**config.mk**
```make
export PLATFORM = asap7
export DESIGN_NAME = mmss_countdown
export DESIGN_NICKNAME = d
export VERILOG_FILES = /design/src/rtl/mmss_pkg.sv /design/src/rtl/bcd_down_digit.sv /design/src/rtl/mmss_countdown.sv
export SDC_FILE = /design/constraint.sdc
export NUM_CORES = 1
export LEC_CHECK = 0
export ABC_AREA = 1
export ABC_CLOCK_PERIOD_IN_PS = 290
export BUFFER_PORTS_ARGS = -buffer_cell BUFx2_ASAP7_75t_R
export CORE_ASPECT_RATIO = 1.1
export CORE_MARGIN = 3
export CORE_UTILIZATION = 55
export CORNER = BC
export DETAILED_ROUTE_END_ITERATION = 8
export GPL_ROUTABILITY_DRIVEN = 0
export PLACE_DENSITY = 0.8
export SETUP_SLACK_MARGIN = 10.0
export SYNTH_ARGS = -nofsm -noshare
export SYNTH_HDL_FRONTEND = slang
export SYNTH_SLANG_ARGS = --single-unit
```
**constraint.sdc**
```tcl
# times in ps, capacitances in fF
create_clock -name clk -period 290 [get_ports clk]
set_clock_uncertainty 15 [all_clocks]
set_input_delay 58 -clock clk [delete_from_list [all_inputs] [get_ports clk]]
set_output_delay 58 -clock clk [all_outputs]
set_load 2 [all_outputs]
```
**src/rtl/mmss_pkg.sv**
```systemverilog
// Shared types and digit limits for the mm:ss countdown timer.
package mmss_pkg;

  // Default column limits: minutes span 00..99, seconds span 00..59
  localparam int unsigned MIN_TENS_MAX_DEF = 9;
  localparam int unsigned SEC_TENS_MAX_DEF = 5;
  localparam int unsigned UNITS_MAX_DEF    = 9;

  // One BCD digit
  typedef logic [3:0] digit_t;

  // Timer operating states
  typedef enum logic [1:0] {
    IDLE   = 2'd0,
    RUN    = 2'd1,
    PAUSED = 2'd2,
    DONE   = 2'd3
  } state_t;

  // Limit a preset digit to the largest value its column can hold
  function automatic digit_t clampDigit(input digit_t value, input digit_t maxVal);
    return (value > maxVal) ? maxVal : value;
  endfunction

endpackage

```
**src/rtl/bcd_down_digit.sv**
```systemverilog
// Single BCD digit decrementer; chained least-significant first so a borrow
// ripples from seconds units up to minutes tens.
module bcd_down_digit
  import mmss_pkg::*;
(
  input  digit_t i_digit,
  input  logic   i_borrow,
  input  digit_t i_wrapMax,
  output digit_t o_digit,
  output logic   o_borrow
);

  // A borrow takes one off the digit, wrapping a zero digit to the column max
  always_comb begin
    o_digit = i_digit;
    if (i_borrow) begin
      o_digit = (i_digit == 4'd0) ? i_wrapMax : (i_digit - 4'd1);
    end
  end

  assign o_borrow = i_borrow && (i_digit == 4'd0);

endmodule

```
**src/rtl/mmss_countdown.sv**
```systemverilog
// Four-digit BCD minutes:seconds countdown timer with load, start, pause,
// abort and a one-cycle expiry pulse.
module mmss_countdown
  import mmss_pkg::*;
#(
  parameter int unsigned MIN_TENS_MAX = MIN_TENS_MAX_DEF,
  parameter int unsigned SEC_TENS_MAX = SEC_TENS_MAX_DEF,
  parameter int unsigned UNITS_MAX    = UNITS_MAX_DEF
) (
  input  logic       clk,
  input  logic       rst,
  input  logic       tick,
  input  logic       load,
  input  logic       start,
  input  logic       pause,
  input  logic       abort,
  input  logic [3:0] pre_mt,
  input  logic [3:0] pre_mu,
  input  logic [3:0] pre_st,
  input  logic [3:0] pre_su,
  output logic [3:0] mt,
  output logic [3:0] mu,
  output logic [3:0] st,
  output logic [3:0] su,
  output logic       running,
  output logic       done,
  output logic       expired
);

  localparam digit_t MT_LIMIT    = digit_t'(MIN_TENS_MAX);
  localparam digit_t ST_LIMIT    = digit_t'(SEC_TENS_MAX);
  localparam digit_t UNITS_LIMIT = digit_t'(UNITS_MAX);

  state_t r_state;
  digit_t r_mt, r_mu, r_st, r_su;
  logic   r_running, r_done, r_expired;

  digit_t w_nextMt, w_nextMu, w_nextSt, w_nextSu;
  logic   w_borrowSu, w_borrowSt, w_borrowMu, w_borrowMt;
  digit_t w_loadMt, w_loadMu, w_loadSt, w_loadSu;
  logic   w_countNonZero, w_nextZero;
  logic   w_loadOk, w_pauseOk, w_startOk, w_tickOk;

  // Borrow chain: seconds units always borrows, so the chain yields count-1
  bcd_down_digit u_digitSu (
    .i_digit   (r_su),
    .i_borrow  (1'b1),
    .i_wrapMax (UNITS_LIMIT),
    .o_digit   (w_nextSu),
    .o_borrow  (w_borrowSu)
  );

  bcd_down_digit u_digitSt (
    .i_digit   (r_st),
    .i_borrow  (w_borrowSu),
    .i_wrapMax (ST_LIMIT),
    .o_digit   (w_nextSt),
    .o_borrow  (w_borrowSt)
  );

  bcd_down_digit u_digitMu (
    .i_digit   (r_mu),
    .i_borrow  (w_borrowSt),
    .i_wrapMax (UNITS_LIMIT),
    .o_digit   (w_nextMu),
    .o_borrow  (w_borrowMu)
  );

  bcd_down_digit u_digitMt (
    .i_digit   (r_mt),
    .i_borrow  (w_borrowMu),
    .i_wrapMax (MT_LIMIT),
    .o_digit   (w_nextMt),
    .o_borrow  (w_borrowMt)
  );

  assign w_loadMt = clampDigit(pre_mt, MT_LIMIT);
  assign w_loadMu = clampDigit(pre_mu, UNITS_LIMIT);
  assign w_loadSt = clampDigit(pre_st, ST_LIMIT);
  assign w_loadSu = clampDigit(pre_su, UNITS_LIMIT);

  assign w_countNonZero = (r_mt != 4'd0) || (r_mu != 4'd0) ||
                          (r_st != 4'd0) || (r_su != 4'd0);
  assign w_nextZero     = (w_nextMt == 4'd0) && (w_nextMu == 4'd0) &&
                          (w_nextSt == 4'd0) && (w_nextSu == 4'd0);

  // A command that its current state does not accept is treated as absent,
  // letting the next lower-priority command act in the same cycle.
  assign w_loadOk  = load  && (r_state != RUN);
  assign w_pauseOk = pause && (r_state == RUN);
  assign w_startOk = start && ((r_state == IDLE) || (r_state == PAUSED)) && w_countNonZero;
  // A borrow out of minutes tens would mean wrapping below 00:00; never commit it
  assign w_tickOk  = tick  && (r_state == RUN) && !w_borrowMt;

  // Timer FSM: priority abort > load > pause > start > tick, all outputs registered
  always_ff @(posedge clk or posedge rst) begin
    if (rst) begin
      r_state   <= IDLE;
      r_mt      <= 4'd0;
      r_mu      <= 4'd0;
      r_st      <= 4'd0;
      r_su      <= 4'd0;
      r_running <= 1'b0;
      r_done    <= 1'b0;
      r_expired <= 1'b0;
    end else begin
      r_done <= 1'b0;
      if (abort) begin
        r_state   <= IDLE;
        r_mt      <= 4'd0;
        r_mu      <= 4'd0;
        r_st      <= 4'd0;
        r_su      <= 4'd0;
        r_running <= 1'b0;
        r_expired <= 1'b0;
      end else if (w_loadOk) begin
        r_state   <= IDLE;
        r_mt      <= w_loadMt;
        r_mu      <= w_loadMu;
        r_st      <= w_loadSt;
        r_su      <= w_loadSu;
        r_running <= 1'b0;
        r_expired <= 1'b0;
      end else if (w_pauseOk) begin
        r_state   <= PAUSED;
        r_running <= 1'b0;
      end else if (w_startOk) begin
        r_state   <= RUN;
        r_running <= 1'b1;
      end else if (w_tickOk) begin
        r_mt <= w_nextMt;
        r_mu <= w_nextMu;
        r_st <= w_nextSt;
        r_su <= w_nextSu;
        if (w_nextZero) begin
          r_state   <= DONE;
          r_running <= 1'b0;
          r_done    <= 1'b1;
          r_expired <= 1'b1;
        end
      end
    end
  end

  assign mt      = r_mt;
  assign mu      = r_mu;
  assign st      = r_st;
  assign su      = r_su;
  assign running = r_running;
  assign done    = r_done;
  assign expired = r_expired;

endmodule
```
==> impl_metrics.yaml, run 1 <==
yosys:
  syn_inst: 231
  yosysMostFrequentCell: "INVx1"
  ys_seq_elements: 21
  yosysSeqAreaShare_pct: 27.8
  synth_top_cell_by_area: "DFFASRHQNx1"
  synth_top_area_share_pct: 27.8
  netlist_area_um2: 28.6
  synth_commonest_cells: "INVx1, OAI21x1, NAND2x1, DFFASRHQNx1, NOR2x1"
  postSynthAreaPerCell_um2: 0.124
  ys_async_sr_fraction_pct: 100
  ys_warn_count: 1
  synthTopCellsByArea: "DFFASRHQNx1, OAI21x1, NAND2x1"
  ys_types: 33
  synth_flop_cell: "DFFASRHQNx1"
power:
  total_power_mw: 0.563
  power_density_nw_per_um2: 16300
  p_leak_nw: 17.6
  vdd_ir_drop_max_mv: 3.47
timing:
  fin_hold_ws_ps: 23.8
  fin_ws_ps: 29.7
  setup_tns_ps: 0
  post-route-min-period_ps: 260
  hold_viol_final: 0
  maxSlewHeadroom_pct: 58.7
  finalCritPeriodShare_pct: 89.8
  setup-violations-final: 0
  final_max_slew_viol_count: 0
  clock.fmax_mhz: 3840
  grt_setup_unrepaired: "false"
  tightest_slew_ps: 132
routing:
  drtIter0Drc: 26
  route.m4.wl_um: 83
  wl_um: 659
  num_vias: 2165
  wl_m3_um: 309
  drt_pre_antenna_iters: 2
  routed.top_layer: "M5"
  routedWlPerCell_um: 1.87
  drc_errors: 0
  ant_nets: 0
  viasPerCell: 6.13
  m2Wirelength_um: 214
clock_tree:
  cts-root-buf: "BUFx2"
  clkSinkCount: 21
  htreeDepth: 1
  insertion_delay_ps: 35
  cts_buffers: 3
  tritoncts: "done"
  cts_resized: 0
  postCtsSetupRepairBufs: 0
  clock_path_buffers: 2
  clk_pin_slew_ps: 26
  holdBufCountCts: 0
hold_path:
  hold_path_depth: 1
  hold_end: "running"
  hold_class: "reg -> reg"
  worstHoldStart: "running"
finish:
  syn_to_final_growth_pct: 20.6
  fillers: 288
  n_antenna_cell: 0
  drive_above_1_share_pct: 34.1
  design_area_um2: 34.5
  nets: 323
worst_setup_path:
  crit_slowest_cell: "DFFASRHQNx1"
  crit_chain: "NAND2x2 -> NOR2x2 -> NAND2x2 -> INVx3 -> NAND2x2 -> OAI21x1 -> NOR2x2 -> NOR2x2 -> NOR2x2 -> INVx2 -> OAI22x1"
  crit_top_cell: "NOR2x2"
  end_kind: "register"
  crit_buf_inv: 2
  crit_required_ps: 297
  crit_type: "reg -> reg"
  r2r-end: "mt[0]"
  crit_path_max_fanout: 12
  startpoint: "mu[1]"
  cp.arrival_ps: 267
  cp_top_family: "simple AND/OR/NAND/NOR gates"
  rr_startpoint: "mu[1]"
  slowest_delay_ps: 61
  r2r_cells: 11
  critPathLaunchType: "register"
  rrSetupSlack_ps: 30
global_routing:
  grt_pass1_vias: 2096
  grt-ovfl-total: 0
  grt_max_degree: 22
  gr-usage-all-layers_pct: 4.63
  grt_pass1_wl_um: 1030
floorplanning:
  die_h_um: 13.6
  start_util_pct: 57.7
  die_w_um: 12.9
  io_pins: 42
  coreArea_um2: 49.6
  die_area_um2: 175
  rows: 27
run_status:
  status: "finished clean"
run:
  max-cap-violations: 0
place:
  portBuffers: 41
  dp_slack_ps: 33.8
  placed_area_um2: 34.2
  hpwl_um: 574
[sequential cells by signal, indices dropped and copies added (netlist names)]
register  cells
done          1
expired       1
mt            4
mu            4
r_state       2
running       1
st            4
su            4
[layout by cell type (no fill, tap or decap)]
cell / count
OAI21x1: 24
OAI22x1: 5
NAND2x2: 6
DFFASRHQNx1: 21
NAND2x1: 22
INVx1: 37
TIEHIx1: 21
OR2x2: 1
AO21x2: 2
OA22x2: 1
AOI21x1: 11
AND3x1: 9
NOR2x2: 8
INVx3: 1
XOR2x2: 8
AND4x2: 1
OA211x2: 1
OA21x2: 4
AO22x1: 8
BUFx2: 45
AOI211x1: 1
BUFx3: 7
OR4x1: 1
INVx2: 5
AND2x4: 1
NOR3x1: 1
AO32x1: 2
NOR2x1: 20
AND2x2: 9
NAND3x1: 4
AO21x1: 10
XNOR2x2: 2
[through the flow]
step / cells / utilization [%]
2_1_floorplan: 251 / -
3_3_place_gp: 349 / 69.0
3_5_place_dp: 349 / 69.0
4_1_cts: 353 / 69.5
5_1_grt: 353 / 69.5
6_report: 353 / 69.5
[cell families after synthesis]
family	count (synthesis)	synth area share [%]
other	1	0.153
buffers and inverters	47	8.51
xor gates and xnor gates	10	5.61
DFF	21	27.8
AOI/OAI and AO/OA	69	28.0
and+or+nand+nor	83	29.9
[worst max-delay path by stage]
stage            endpoint  slack [ps]  depth (start not counted)
3_3_place_gp        su[0]          37                         11
3_5_place_dp        su[0]          34                         11
5_1_grt             su[0]          19                         11
6_report            mt[0]          30                         11
2_1_floorplan  r_state[0]          35                          9
4_1_cts             su[0]          29                         11
[layer usage]
| metal | up-vias | track usage, % |
|---|---|---|
| M1 | 866 | - |
| M2 | 1136 | 8.95 |
| M3 | 132 | 8.86 |
| M4 | 31 | 2.58 |
| M5 | 0 | 2.31 |
| M6 | 0 | 0 |
| M7 | - | 0 |
[area by class of cell]
cell class / count / area, um^2 / share of cell area, %
clock buffer: 4 / 0.292 / 0.845
sequential: 21 / 7.96 / 23.1
multi-input combinational: 162 / 18.2 / 52.7
inverter: 43 / 1.98 / 5.75
tap: 54 / 1.57 / 4.56
timing repair buffer: 48 / 3.60 / 10.4
tie: 21 / 0.919 / 2.66
[report_power, final]
group          internal [mW]  switching [mW]  leakage (nW)
clock                 0.0185          0.0333         0.174
combinational          0.157           0.231          15.2
sequential            0.0996          0.0236          2.25
total                  0.275           0.288          17.6
(Power assumes the default switching activity.)
==> inputs of run 2 (changes only) <==
Settings changed: CELL_PAD_IN_SITES_DETAIL_PLACEMENT from default to 1, CELL_PAD_IN_SITES_GLOBAL_PLACEMENT from default to 1, CORE_UTILIZATION 55 to 44, PLACE_DENSITY 0.8 to default, PLACE_DENSITY_LB_ADDON from default to 0.1.
==> run 2 against run 1 <==
Compared with the run above: cell count is 2.3% higher; count of clock-buffer cells in the layout stayed put; design area is 1.0% higher; combinational power is 1% higher; global-route usage is 0.079 points lower; die area is 13% higher; utilization is 13 points lower; worst setup slack worse by 5.8 ps; flip-flop and latch count stayed put; non-clock buffer count is 2 higher; via count is 2.4% higher; routed wire length is 12% higher.
==> impl_metrics.yaml, run 2 (same netlist as run 1, synthesis figures left out) <==
timing:
  setup-violations-final: 0
  post-route-min-period_ps: 266
  finalCritPeriodShare_pct: 91.8
  clock.fmax_mhz: 3760
  grt_setup_unrepaired: "false"
  final_max_slew_viol_count: 0
  hold_viol_final: 0
  maxSlewHeadroom_pct: 57.0
  setup_tns_ps: 0
  tightest_slew_ps: 138
worst_setup_path:
  crit_required_ps: 297
  cp.arrival_ps: 273
  crit_type: "reg -> reg"
  crit_path_max_fanout: 12
  end_kind: "register"
  critPathLaunchType: "register"
  r2r_cells: 11
global_routing:
  grt_max_degree: 22
  grt_pass1_wl_um: 1160
  grt_pass1_vias: 2198
  gr-usage-all-layers_pct: 4.55
  grt-ovfl-total: 0
clock_tree:
  htreeDepth: 1
  clkSinkCount: 21
  cts_resized: 0
  cts-root-buf: "BUFx2"
  tritoncts: "done"
  insertion_delay_ps: 36
  clk_pin_slew_ps: 28
  clock_path_buffers: 2
  cts_buffers: 3
finish:
  final_cell_mix: "BUFx2, INVx1, OAI21x1"
  nets: 325
  n_antenna_cell: 0
  final_common_cell: "BUFx2"
  syn_to_final_growth_pct: 21.8
  final_util_pct: 56.5
  drive_above_1_share_pct: 34.6
  fillers: 499
routing:
  num_vias: 2216
  drt_pre_antenna_iters: 2
  viasPerCell: 6.14
  drtIter0Drc: 34
  ant_nets: 0
  routedWlPerCell_um: 2.05
  drc_errors: 0
  wl_um: 739
run:
  max-cap-violations: 0
power:
  total_power_mw: 0.568
  cell_internal_pwr_mw: 0.276
  p_leak_nw: 17.9
  seq_power_share_pct: 21.5
  swShare_pct: 51.5
  clock_power_share_pct: 9.4
  power_density_nw_per_um2: 16300
  vdd_ir_drop_max_mv: 3.00
  p_switching_mw: 0.292
  p_comb_share_pct: 69.1
floorplanning:
  io_pins: 42
  start_util_pct: 46.4
  coreArea_um2: 61.7
  rows: 30
  die_area_um2: 198
  die_h_um: 14.5
  die_w_um: 13.7
hold_path:
  hold_path_depth: 1
  hold_class: "reg -> reg"
place:
  hpwl_um: 627
  portBuffers: 41
run_status:
  status: "finished clean"
run 2: cell count changes in the layout (fill, tap and decap cells not counted):
cell,before,now
BUFx3,7,9
run 2: what timing repair did:
item / in CTS / in global routing
setup buffers: 0 / 2
hold buffers: 0 / 0
endpoints found under the setup margin: 0 / 1
run 2: final timing paths:
check,slack [ps],start,to
worst max-delay path,24,mu[2],mt[0]
worst min-delay path,24,running,running
worst max register to register,24,mu[2],mt[0]
worst min register to register,24,running,running
max in group asynchronous,200,rst,mu[0]
min in group asynchronous,36,rst,r_state[0]
run 2: critical path: stages (launching register included):
cell	delay [ps]
DFFASRHQNx1	60
INVx2	19
NOR2x2	15
NAND2x2	20
INVx3	9
NAND2x2	11
OAI21x1	15
NOR2x2	14
NOR2x2	21
NOR2x2	20
INVx2	18
OAI22x1	11
run 2: cell type report:
type | instances | area (um^2) | share of cell area (%)
timing repair buffer | 50 | 3.78 | 10.8
tap | 60 | 1.75 | 5.02
tie | 21 | 0.919 | 2.64
clock buffer | 4 | 0.292 | 0.837
inverter | 43 | 1.98 | 5.69
sequential | 21 | 7.96 | 22.8
multi-input combinational | 162 | 18.2 | 52.1
run 2: power by group through the flow:
| stage | Sequential, mW | Clock (mW) | Combinational, mW |
|---|---|---|---|
| 5_1_grt | 0.124 | 0.0571 | 0.413 |
| 3_3_place_gp | 0.125 | 0 | 0.390 |
| 2_1_floorplan | 0.124 | 0 | 0.327 |
| 3_5_place_dp | 0.126 | 0 | 0.391 |
| 4_1_cts | 0.123 | 0.0540 | 0.392 |
| 6_report | 0.122 | 0.0534 | 0.392 |
run 2: metal layers:
| metal | GRT usage (%) | up-vias | wire length [um] |
|---|---|---|---|
| M7 | 0 | - | 0 |
| M6 | 0 | 0 | 0 |
| M5 | 2.37 | 0 | 57 |
| M4 | 2.01 | 31 | 79 |
| M3 | 8.85 | 119 | 346 |
| M2 | 9.00 | 1196 | 256 |
| M1 | - | 870 | - |
run 2: stage by stage:
step | instance area [um^2] | instances | setup WS (ps) | hold slack [ps]
2_1_floorplan | 29.5 | 251 | 34.5 | 21.9
3_3_place_gp | 34.4 | 355 | 27.6 | 23.2
3_5_place_dp | 34.4 | 355 | 25.9 | 23.7
4_1_cts | 34.7 | 359 | 20.8 | 24.2
5_1_grt | 34.8 | 361 | 13.0 | 25.9
6_report | 34.8 | 361 | 23.9 | 24.2
